===== src/rtl/div_pkg.sv =====
// rtl/div_pkg.sv - shared FSM encoding and default width for the sequential divider
package div_pkg;

    localparam int DIV_WIDTH = 32;

    typedef enum logic [1:0] {
        IDLE = 2'd0,
        RUN  = 2'd1,
        DONE = 2'd2
    } div_state_e;

endpackage


===== src/rtl/div_step.sv =====
// rtl/div_step.sv - one combinational restoring shift-subtract iteration
module div_step
    import div_pkg::*;
#(
    parameter int WIDTH = DIV_WIDTH
) (
    input  logic [WIDTH-1:0] rem_i,
    input  logic             msb_i,
    input  logic [WIDTH-1:0] divisor_i,
    output logic [WIDTH-1:0] rem_o,
    output logic             q_bit_o
);

    // The shifted remainder keeps its top bit so divisors above 2^(WIDTH-1) still divide correctly.
    logic [WIDTH:0]   shifted;
    logic [WIDTH:0]   diff;
    logic             borrow;
    logic [WIDTH:0]   sel;
    logic             unused_sel_hi;

    assign shifted        = {rem_i, msb_i};
    assign {borrow, diff} = {1'b0, shifted} - {2'b00, divisor_i};
    assign sel            = borrow ? shifted : diff;
    assign rem_o          = sel[WIDTH-1:0];
    assign unused_sel_hi  = sel[WIDTH];
    assign q_bit_o        = ~borrow;

endmodule


===== src/rtl/seq_divider.sv =====
// rtl/seq_divider.sv - multi-cycle restoring divider; SIGNED_DIV_EN adds two's-complement mode
module seq_divider
    import div_pkg::*;
#(
    parameter int WIDTH = DIV_WIDTH
) (
    input  logic             clk,
    input  logic             reset_n,
    input  logic             i_start,
    input  logic [WIDTH-1:0] i_dividend,
    input  logic [WIDTH-1:0] i_divisor,
`ifdef SIGNED_DIV_EN
    input  logic             i_signed,
`endif
    output logic             o_busy,
    output logic             o_done,
    output logic [WIDTH-1:0] o_quotient,
    output logic [WIDTH-1:0] o_remainder,
    output logic             o_div_zero
);

    localparam int CW = $clog2(WIDTH);

    div_state_e       state_q;
    logic [CW-1:0]    cnt_q;
    logic [WIDTH-1:0] dvd_q;
    logic [WIDTH-1:0] dvs_q;
    logic [WIDTH-1:0] rem_q;
    logic             q_neg_q;
    logic             r_neg_q;
    logic             busy_q;
    logic             done_q;
    logic             dz_q;
    logic [WIDTH-1:0] quo_out_q;
    logic [WIDTH-1:0] rem_out_q;

    logic             signed_op;
    logic             dvd_neg;
    logic             dvs_neg;
    logic [WIDTH-1:0] dvd_mag;
    logic [WIDTH-1:0] dvs_mag;
    logic [WIDTH-1:0] rem_d;
    logic             q_bit;
    logic [WIDTH-1:0] quo_d;

`ifdef SIGNED_DIV_EN
    assign signed_op = i_signed;
`else
    assign signed_op = 1'b0;
`endif

    assign dvd_neg = signed_op & i_dividend[WIDTH-1];
    assign dvs_neg = signed_op & i_divisor[WIDTH-1];
    assign dvd_mag = dvd_neg ? -i_dividend : i_dividend;
    assign dvs_mag = dvs_neg ? -i_divisor  : i_divisor;

    div_step #(.WIDTH(WIDTH)) u_step (
        .rem_i     (rem_q),
        .msb_i     (dvd_q[WIDTH-1]),
        .divisor_i (dvs_q),
        .rem_o     (rem_d),
        .q_bit_o   (q_bit)
    );

    // Quotient bits shift into the vacated low end of the dividend register.
    assign quo_d = {dvd_q[WIDTH-2:0], q_bit};

    always_ff @(posedge clk) begin
        if (!reset_n) begin
            state_q   <= IDLE;
            cnt_q     <= '0;
            dvd_q     <= '0;
            dvs_q     <= '0;
            rem_q     <= '0;
            q_neg_q   <= 1'b0;
            r_neg_q   <= 1'b0;
            busy_q    <= 1'b0;
            done_q    <= 1'b0;
            dz_q      <= 1'b0;
            quo_out_q <= '0;
            rem_out_q <= '0;
        end else begin
            done_q <= 1'b0;
            case (state_q)
                IDLE, DONE: begin
                    state_q <= IDLE;
                    if (i_start) begin
                        if (i_divisor == '0) begin
                            state_q   <= DONE;
                            done_q    <= 1'b1;
                            dz_q      <= 1'b1;
                            quo_out_q <= '1;
                            rem_out_q <= i_dividend;
                        end else begin
                            state_q <= RUN;
                            busy_q  <= 1'b1;
                            dvd_q   <= dvd_mag;
                            dvs_q   <= dvs_mag;
                            rem_q   <= '0;
                            cnt_q   <= CW'(WIDTH - 1);
                            q_neg_q <= dvd_neg ^ dvs_neg;
                            r_neg_q <= dvd_neg;
                        end
                    end
                end
                RUN: begin
                    dvd_q <= quo_d;
                    rem_q <= rem_d;
                    cnt_q <= cnt_q - CW'(1);
                    if (cnt_q == '0) begin
                        state_q   <= DONE;
                        busy_q    <= 1'b0;
                        done_q    <= 1'b1;
                        dz_q      <= 1'b0;
                        quo_out_q <= q_neg_q ? -quo_d : quo_d;
                        rem_out_q <= r_neg_q ? -rem_d : rem_d;
                    end
                end
                default: state_q <= IDLE;
            endcase
        end
    end

    assign o_busy      = busy_q;
    assign o_done      = done_q;
    assign o_quotient  = quo_out_q;
    assign o_remainder = rem_out_q;
    assign o_div_zero  = dz_q;

endmodule


===== config.mk =====
export PLATFORM = asap7
export DESIGN_NAME = seq_divider
export DESIGN_NICKNAME = d
export VERILOG_FILES = /design/src/rtl/div_pkg.sv /design/src/rtl/div_step.sv /design/src/rtl/seq_divider.sv
export SDC_FILE = /design/constraint.sdc
export NUM_CORES = 1
export LEC_CHECK = 0
export BUFFER_PORTS_ARGS = -buffer_cell BUFx2_ASAP7_75t_R
export CAP_MARGIN = 0
export CORE_MARGIN = 0.75
export CORE_UTILIZATION = 40
export CORNER = BC
export CTS_BUF_LIST = BUFx4_ASAP7_75t_R BUFx8_ASAP7_75t_R BUFx16f_ASAP7_75t_R
export CTS_CLUSTER_SIZE = 28
export DETAILED_ROUTE_END_ITERATION = 16
export PLACE_DENSITY = 0.57
export SLEW_MARGIN = 5
export SYNTH_ARGS = -nofsm -noshare
export SYNTH_HDL_FRONTEND = slang
export SYNTH_SLANG_ARGS = --single-unit

===== constraint.sdc =====
# times in ps, capacitances in fF
create_clock -name clk -period 765 [get_ports clk]
set_input_delay 38.25 -clock clk [delete_from_list [all_inputs] [get_ports clk]]
set_output_delay 38.25 -clock clk [all_outputs]
set_load 2 [all_outputs]

==> results.ini, run 1 <==
[cells_and_area]
layout-drive-gt1-share_pct=49.69
syn_to_final_growth_pct=16.05
antennaDiodeCount=0
layout.nets=1519

[synth]
synthesis.nets=1318
yosysSeqAreaShare_pct=31.93
synth_most_common_cell=DFFHQNx1
ys_types=43
synth_area_per_cell_um2=0.1242
synth_cells=1250
synth-simple-area-share_pct=21.10
async_reset_ff_share_pct=0
ys.flop_type=DFFHQNx1
synth_comb_area_leader=compound AO/OA/AOI/OAI gates
synthXorXnorAreaFrac_pct=6.066
yosysTopAreaCell=DFFHQNx1
ys_warn_count=1
synth.ff_latch_count=170
synthTopCellsByCount=DFFHQNx1 (170), OA211x2 (139), OA21x2 (116), INVx1 (114), NAND2x1 (113)
synth_area_um2=155.3
synthAdderAreaFrac_pct=0.9766
synth_compound_area_share_pct=32.41
synth_area_leaders=DFFHQNx1 (32%), OA211x2 (10%), OA21x2 (7.6%), NAND2x1 (6.4%), AO21x1 (5.7%)
synth_top_area_share_pct=31.93

[floorplan]
dieHeight_um=21.20
io-pin-count=134
core_um2=382.1
fp.dieW_um=21.20
fp-row-count=72
die-area_um2=449.5
start_util_pct=40.63

[worst_setup_path]
crit_path_start_kind=flip-flop
rr_startpoint=state_q[0]
cp-end-kind=flip-flop
worstPathBufferInverterCount=2
crit_chain=INVx1 > AND2x2 > NAND3x1 > OA21x2 > BUFx3 > AO21x1 > AO21x1 > OA211x2
r2r_cells=8
crit_top_cell=AO21x1
r2r_setup_slack_ps=399
worst-setup-path-type=flip-flop to flip-flop
cp_top_family=compound AO/OA/AOI/OAI gates
worstPathArrival_ps=435
path_max_fanout=48
worstPathRequired_ps=834
r2r-end=o_remainder[0]
slowest_stage=OA21x2
cpPeakStageDelay_ps=73

[timing]
hold_violations=0
finalSetupViolCount=0
slew_headroom_pct=34.92
min_period_ps=366.2
fin_worst_skew_ps=8.220
rsz0062_at_grt=no
tns_ps=0
worst_slew_pin_slew_ps=208.3
max_freq_mhz=2731
post-route-period-util_pct=47.86
drv_slew=0
whs_ps=2.413

[run]
drv_cap=0

[global_routing]
grt_max_degree=87
globalRouteTotalUtil_pct=10.15
overflow=0
grt_pass1_vias=10600
grt_pass1_wl_um=5835

[power_and_ir_drop]
p_leak_nw=125.3
finalPower_mw=1.359
vdd_drop_max_mv=2.827
power_density_nw_per_um2=7542

[placed_design]
gp_congestion=0.5755
port_buffers=133
hpwl_um=2768

[routing]
drt_first_pass_iters=4
m3_length_um=1676
drc_errors=0
wl_per_cell_um=2.416
routed_wl_um=3882
vias_per_cell=7.702
drt-initial-drc-count=248
wl_m4_um=300
vias=12380
wl_m2_um=1838
final_antenna_net_count=0

[run_status]
status=finished clean

[clock_network]
cts_resized=0
insertion_delay_ps=83
ctsHtreeMaxLevel=4
cts_sinks=170
cts.path.max_buffers=2
cts_buffers=17
clkTransAtPathRegs_ps=15
cts_tree=built
root_buffer=BUFx4

[hold_path]
hold-path-cell-count=4
min-delay-start=i_dividend[2]
hp-class=primary input to flip-flop
holdPathEnd=dvd_q[2]

==> metal layers <==
metal  global-route usage, %  vias up  part of all wire (%)
M1                         -     4782                     -
M2                     27.68     6880                    47
M3                     17.97      640                    43
M4                     2.119       75                   7.7
M5                     1.971        0                   1.7
M6                         0        0                     0
M7                         0        -                     0
==> report_power, final <==
part | total (mW) | internal (mW) | switching, mW | leakage (nW)
clock network | 0.400 | 0.246 | 0.154 | 6.75
logic | 0.532 | 0.275 | 0.257 | 90.8
registers | 0.426 | 0.388 | 0.0381 | 27.7
total | 1.36 | 0.910 | 0.449 | 125
==> repair_timing <==
action | 4_1_cts | 5_1_grt
endpoints found under the setup margin | 0 | 0
hold endpoints to repair | 93 | 14
setup buffers | 0 | 0
hold buffers | 112 | 14
==> state kept, by name, indices dropped and copies added (netlist names) <==
| name | count |
|---|---|
| cnt_q | 5 |
| dvs_q | 32 |
| o_busy | 1 |
| o_remainder | 32 |
| rem_q | 32 |
| o_div_zero | 1 |
| state_q | 2 |
| o_quotient | 32 |
| o_done | 1 |
| dvd_q | 32 |
==> worst reg2reg max path, stage by stage, from the launching register on <==
cell and delay, ps:
DFFHQNx1 54, INVx1 20, AND2x2 45, NAND3x1 44, OA21x2 73, BUFx3 62
AO21x1 27, AO21x1 11, OA211x2 19
==> through the flow <==
stage	worst slack (ps)	area, um2	instances	utilization (%)
after CTS	394.9	178.5	1591	46.72
after global placement	389.8	163.2	1448	42.70
final	398.8	180.2	1607	47.15
after global routing	383.6	180.2	1607	47.15
after floorplan	450.0	155.3	1250	-
after detailed placement	389.7	163.2	1448	42.70
==> layout make-up <==
| type | instances | area [um2] |
|---|---|---|
| clock buffers | 23 | 6.284 |
| clock inverters | 8 | 0.9040 |
| fillers | 1960 | 201.9 |
| inverters | 116 | 5.103 |
| multi-input cells | 880 | 94.16 |
| flip-flops and latches | 170 | 49.57 |
| well taps | 144 | 4.199 |
| repair buffers | 266 | 19.96 |
==> placed cells by master (no fill, tap or decap), drive strengths merged, types with 36 or more instances in the layout <==
cell type  netlist  routed
BUF             84     289
DFFHQN         170     170
OA211          139     139
INV            116     123
OA21           116     116
NAND2          113     113
AO21           102     102
AND2            69      69
AND3            56      56
XNOR2           50      50
NOR2            36      36
==> logic make-up after synthesis <==
kind of cell	after synthesis
xor gates and xnor gates	58
buffers and inverters	200
DFF	170
AOI/OAI and AO/OA	452
adders and majority gates	11
and+or+nand+nor	359
==> worst max path at each step <==
stage / from / end / slack, ps / depth (start not counted)
2_1_floorplan: dvs_q[6] / rem_q[14] / 450 / 12
3_3_place_gp: i_divisor[31] / cnt_q[4] / 390 / 9
3_5_place_dp: i_divisor[31] / o_remainder[0] / 390 / 9
4_1_cts: state_q[0] / o_remainder[0] / 395 / 8
5_1_grt: state_q[0] / o_remainder[0] / 384 / 8
6_report: state_q[0] / o_remainder[0] / 399 / 8
Power figures use the tool's default switching activity.
==> run 2: changes to the inputs <==
==> constraint.sdc (replaced) <==
# times in ps, capacitances in fF
create_clock -name clk -period 340 [get_ports clk]
set_input_delay 17 -clock clk [delete_from_list [all_inputs] [get_ports clk]]
set_output_delay 17 -clock clk [all_outputs]
set_load 2 [all_outputs]
==> results.ini, run 2 (same netlist as run 1, synthesis figures left out) <==
[run_status]
status=finished clean

[power_and_ir_drop]
vdd_drop_max_mv=6.722  ; +140%
p_leak_nw=140.9  ; +13%
power_density_nw_per_um2=16380  ; +120%

[worst_setup_path]
worstPathArrival_ps=402  ; -34 ps
crit_path_start_kind=flip-flop
path_max_fanout=14  ; -71%
cp-end-kind=flip-flop
worst-setup-path-type=flip-flop to flip-flop
worstPathRequired_ps=412  ; -422 ps

[placed_design]
hpwl_um=2897  ; +4.7%
gp_congestion=0.6060  ; +5.3%
port_buffers=133  ; unchanged

[global_routing]
grt_util_m4_pct=2.376  ; +0.26 points
busiest_layer=M2
grt_max_degree=129  ; +48%
grtUsagem3_pct=19.06  ; +1.1 points
grt_pass1_wl_um=6165  ; +5.7%
globalRouteTotalUtil_pct=10.67  ; +0.51 points
grt_pass1_vias=11670  ; +10%
use_m2_pct=28.64  ; +0.96 points
overflow=0  ; unchanged

[routing]
vias_per_cell=7.248  ; -5.9%
routed_wl_um=3980  ; +2.5%
final_antenna_net_count=0  ; unchanged
drc_errors=0  ; unchanged
drt_first_pass_iters=6  ; +2
wl_m4_um=324  ; +8.0%
wl_m2_um=1836  ; -0.11%
m3_length_um=1750  ; +4.4%
vias=13080  ; +5.6%
wl_per_cell_um=2.206  ; -8.7%
drt-initial-drc-count=250  ; +0.81%

[clock_network]
cts_buffers=17  ; unchanged
ctsHtreeMaxLevel=4  ; unchanged
cts.path.max_buffers=2  ; unchanged
insertion_delay_ps=83  ; about the same
clkTransAtPathRegs_ps=14  ; about the same
cts_tree=built
cts_sinks=170  ; unchanged
root_buffer=BUFx4

[cells_and_area]
syn_to_final_growth_pct=26.83
layout.nets=1715  ; +13%
fill_cells=2074  ; +5.8%
final_cell_mix=BUFx2 (402), DFFHQNx1 (169), OA211x2 (139)
final_common_cell=BUFx2
multi_input_area_um2=94.16  ; unchanged
seq_area_um2=49.59  ; about the same
layout-drive-gt1-share_pct=55.72  ; +6.0 points
antennaDiodeCount=0  ; unchanged

[floorplan]
die-area_um2=449.5  ; unchanged
fp.dieW_um=21.20  ; unchanged
core_um2=382.1  ; unchanged
dieHeight_um=21.20  ; unchanged
fp-row-count=72  ; unchanged
io-pin-count=134  ; unchanged
start_util_pct=40.63  ; unchanged

[timing]
post-route-period-util_pct=96.95  ; +49 points
slew_headroom_pct=23.12  ; -12 points
hold_violations=0  ; unchanged
tns_ps=0  ; unchanged
worst_slew_pin_slew_ps=246.0  ; +37.76 ps
finalSetupViolCount=0  ; unchanged
whs_ps=3.657  ; +1.243 ps
drv_slew=0  ; unchanged
max_freq_mhz=3034  ; +11%
rsz0062_at_grt=no
min_period_ps=329.6  ; -36.54 ps
fin_worst_skew_ps=7.823  ; -0.3974 ps

[run]
drv_cap=0  ; unchanged

[hold_path]
hp-class=primary input to flip-flop

-- run 2: cell type report --
cell class              count  area share, %
clock buffers              23          3.450
well taps                 144          2.132
flip-flops and latches    170          25.18
multi-input cells         880          47.82
inverters                 116          2.591
repair buffers            462          17.90
clock inverters             9         0.9255
-- run 2: path summary, 6_finish.rpt --
check / slack, ps / end / startpoint / depth (start not counted)
setup / recovery: 10 / o_remainder[8] / rem_q[3] / 11
hold / removal: 4 / dvs_q[14] / i_divisor[14] / 6
setup reg to reg: 10 / o_remainder[8] / rem_q[3] / 11
hold reg to reg: 46 / dvd_q[31] / dvd_q[30] / 1
-- run 2: what timing repair did --
action                     CTS  global route
hold endpoints to repair   119             0
hold buffers               269             0
setup endpoints to repair    0             1
resized for setup            0             1
setup buffers                0             8
-- run 2: layer usage --
metal / part of all wire (%) / up-vias
M7: 0 / -
M6: 0 / 0
M5: 1.7 / 0
M4: 8.1 / 84
M3: 44 / 671
M2: 46 / 7144
M1: - / 5176
-- run 2: through the flow --
stage / area [um2] / setup slack [ps] / power [mW] / cells / util [%]
2_1_floorplan: 155.3 / 24.96 / 1.990 / 1250 / -
3_3_place_gp: 167.9 / 15.59 / 2.171 / 1495 / 43.93
3_5_place_dp: 167.9 / 13.61 / 2.170 / 1495 / 43.93
4_1_cts: 196.1 / 2.074 / 3.218 / 1796 / 51.32
5_1_grt: 196.9 / 5.020 / 3.314 / 1804 / 51.53
6_report: 196.9 / 10.37 / 3.226 / 1804 / 51.53
-- run 2: power breakdown --
group	switching, mW	internal [mW]	total (mW)
Clock	0.372	0.609	0.981
Sequential	0.0724	0.873	0.946
Combinational	0.615	0.685	1.30
Total	1.06	2.17	3.23
-- run 2: worst max-delay path: stages (launching register included) --
cell and delay (ps):
DFFHQNx1 51, INVx1 17, AO22x1 26, AO32x1 32, OA21x2 22, OA211x2 22
OA21x2 28, OR3x2 41, OA211x2 36, AOI21x1 11, OA21x2 18, BUFx2 12
==> run 3: changes to the inputs <==
--- a/config.mk
+++ b/config.mk
@@ -13,7 +13,9 @@
 export CTS_BUF_LIST = BUFx4_ASAP7_75t_R BUFx8_ASAP7_75t_R BUFx16f_ASAP7_75t_R
 export CTS_CLUSTER_SIZE = 28
 export DETAILED_ROUTE_END_ITERATION = 16
+export MAX_ROUTING_LAYER = M5
 export PLACE_DENSITY = 0.57
+export SKIP_LAST_GASP = 1
 export SLEW_MARGIN = 5
 export SYNTH_ARGS = -nofsm -noshare
 export SYNTH_HDL_FRONTEND = slang
==> results.ini, run 3 (same netlist as run 1, synthesis figures left out) <==
[timing]
finalSetupViolCount=0  ; unchanged
worst_slew_pin_slew_ps=253.4  ; +7.391 ps
min_period_ps=333.9  ; +4.271 ps
drv_slew=0  ; unchanged
hold_violations=0  ; unchanged
post-route-period-util_pct=98.20  ; +1.3 points
slew_headroom_pct=20.81  ; -2.3 points
fin_worst_skew_ps=7.261  ; -0.5618 ps
max_freq_mhz=2995  ; -1.3%

[worst_setup_path]
crit_path_start_kind=flip-flop
path_max_fanout=15  ; +1
crit_top_cell=OA21x2
slowest_stage=DFFHQNx1
crit_chain=XNOR2x1 > AND2x2 > AO32x1 > OA21x2 > OA211x2 > OA21x2 > OR3x2 > OA211x2 > AOI21x1 > OA21x2 > BUFx2
worstPathBufferInverterCount=1  ; -1
worstPathRequired_ps=412  ; about the same
worstPathArrival_ps=406  ; +4 ps
cp_top_family=compound AO/OA/AOI/OAI gates
cp-end-kind=flip-flop
worst-setup-path-type=flip-flop to flip-flop
cpPeakStageDelay_ps=53  ; +2 ps

[floorplan]
io-pin-count=134  ; unchanged
die-area_um2=449.5  ; unchanged
core_um2=382.1  ; unchanged
dieHeight_um=21.20  ; unchanged
start_util_pct=40.63  ; unchanged
fp-row-count=72  ; unchanged
fp.dieW_um=21.20  ; unchanged

[cells_and_area]
final_cell_mix=BUFx2 (417), DFFHQNx1 (170), OA211x2 (139)
syn_to_final_growth_pct=27.59
layout.nets=1738  ; +1.3%
antennaDiodeCount=0  ; unchanged
layout-drive-gt1-share_pct=56.27  ; +0.55 points
final_common_cell=BUFx2
postLayoutCellArea_um2=198.1  ; +0.60%

[global_routing]
grt_pass1_vias=11700  ; +0.21%
grt_max_degree=129  ; unchanged
globalRouteTotalUtil_pct=14.14  ; +3.5 points
overflow=0  ; unchanged
grt_pass1_wl_um=6268  ; +1.7%

[clock_network]
cts.path.max_buffers=2  ; unchanged
cts_tree=built
insertion_delay_ps=83  ; about the same
root_buffer=BUFx4
ctsHtreeMaxLevel=4  ; unchanged
clkTransAtPathRegs_ps=13  ; about the same
cts_resized=0  ; unchanged
cts_sinks=170  ; unchanged
cts_buffers=17  ; unchanged

[hold_path]
hp-class=primary input to flip-flop

[routing]
m3_length_um=1800  ; +2.9%
vias=13190  ; +0.84%
wl_per_cell_um=2.250  ; +2.0%
wl_m4_um=340  ; +4.9%
vias_per_cell=7.217  ; -0.43%
final_antenna_net_count=0  ; unchanged
drt-initial-drc-count=343  ; +37%
drt_first_pass_iters=4  ; -2
routed_wl_um=4110  ; +3.3%
drc_errors=0  ; unchanged
wl_m2_um=1899  ; +3.4%

[placed_design]
port_buffers=133  ; unchanged
placed_area_um2=168.7  ; +0.52%
hpwl_um=2978  ; +2.8%
gp_congestion=0.6861  ; +13%

[power_and_ir_drop]
vdd_drop_max_mv=6.116  ; -9.0%
power_density_nw_per_um2=16020  ; -2.2%
finalPower_mw=3.174  ; -1.6%
p_leak_nw=141.4  ; +0.37%

[run_status]
status=finished clean

[run]
drv_cap=0  ; unchanged

## run 3: cell count changes in the layout (fill, tap and decap cells not counted), sizes merged
cell / change
BUF: +18
INV: +4
CKINVDC: +1
## run 3: area by class of cell
class,count,area [um2]
Multi-Input combinational cell,880,94.16
Tap cell,144,4.199
Timing Repair Buffer,485,36.99
Fill cell,2106,184.0
Inverter,116,5.103
Clock buffer,18,5.555
Clock inverter,14,2.522
Sequential cell,170,49.57
## run 3: metal layers
layer  up-vias  track usage [%]  share of wire (%)
M7           -                -                  0
M6           0                -                  0
M5           0            2.060                1.7
M4          76            2.462                8.3
M3         737            19.41                 44
M2        7154            29.33                 46
M1        5218                -                  -
## run 3: power breakdown
part / internal [mW] / switching (mW)
logic: 0.694 / 0.627
clock network: 0.523 / 0.388
registers: 0.873 / 0.0693
## run 3: tightest hold or removal path: cells and delay by family
family	cells	cell delay [ps]
buf+inv	3	37
compound gates	2	30
simple gates	1	11
## run 3: path summary, 6_finish.rpt
| kind | from | endpoint | slack, ps | cells past startpoint |
|---|---|---|---|---|
| max | dvs_q[6] | o_remainder[8] | 6 | 11 |
| min | i_dividend[31] | dvd_q[31] | 2 | 6 |
| max reg2reg | dvs_q[6] | o_remainder[8] | 6 | 11 |
| min reg2reg | dvd_q[30] | dvd_q[31] | 50 | 1 |
## run 3: stage by stage
step	worst slack, ps	setup TNS [ps]	utilization (%)	hold slack [ps]	instances
3_3_place_gp	17.11	0	44.16	40.48	1505
6_report	6.104	0	51.84	1.950	1827
2_1_floorplan	24.96	0	-	24.90	1250
3_5_place_dp	12.59	0	44.16	40.56	1505
5_1_grt	-0.1243	-0.1243	51.84	0.1178	1827
4_1_cts	5.633	0	51.54	0.4804	1813
## run 3: repair_timing
action | 4_1_cts | 5_1_grt
setup buffers | 0 | 6
endpoints found under the hold margin | 120 | 8
setup endpoints to repair | 0 | 7
hold buffers | 276 | 8
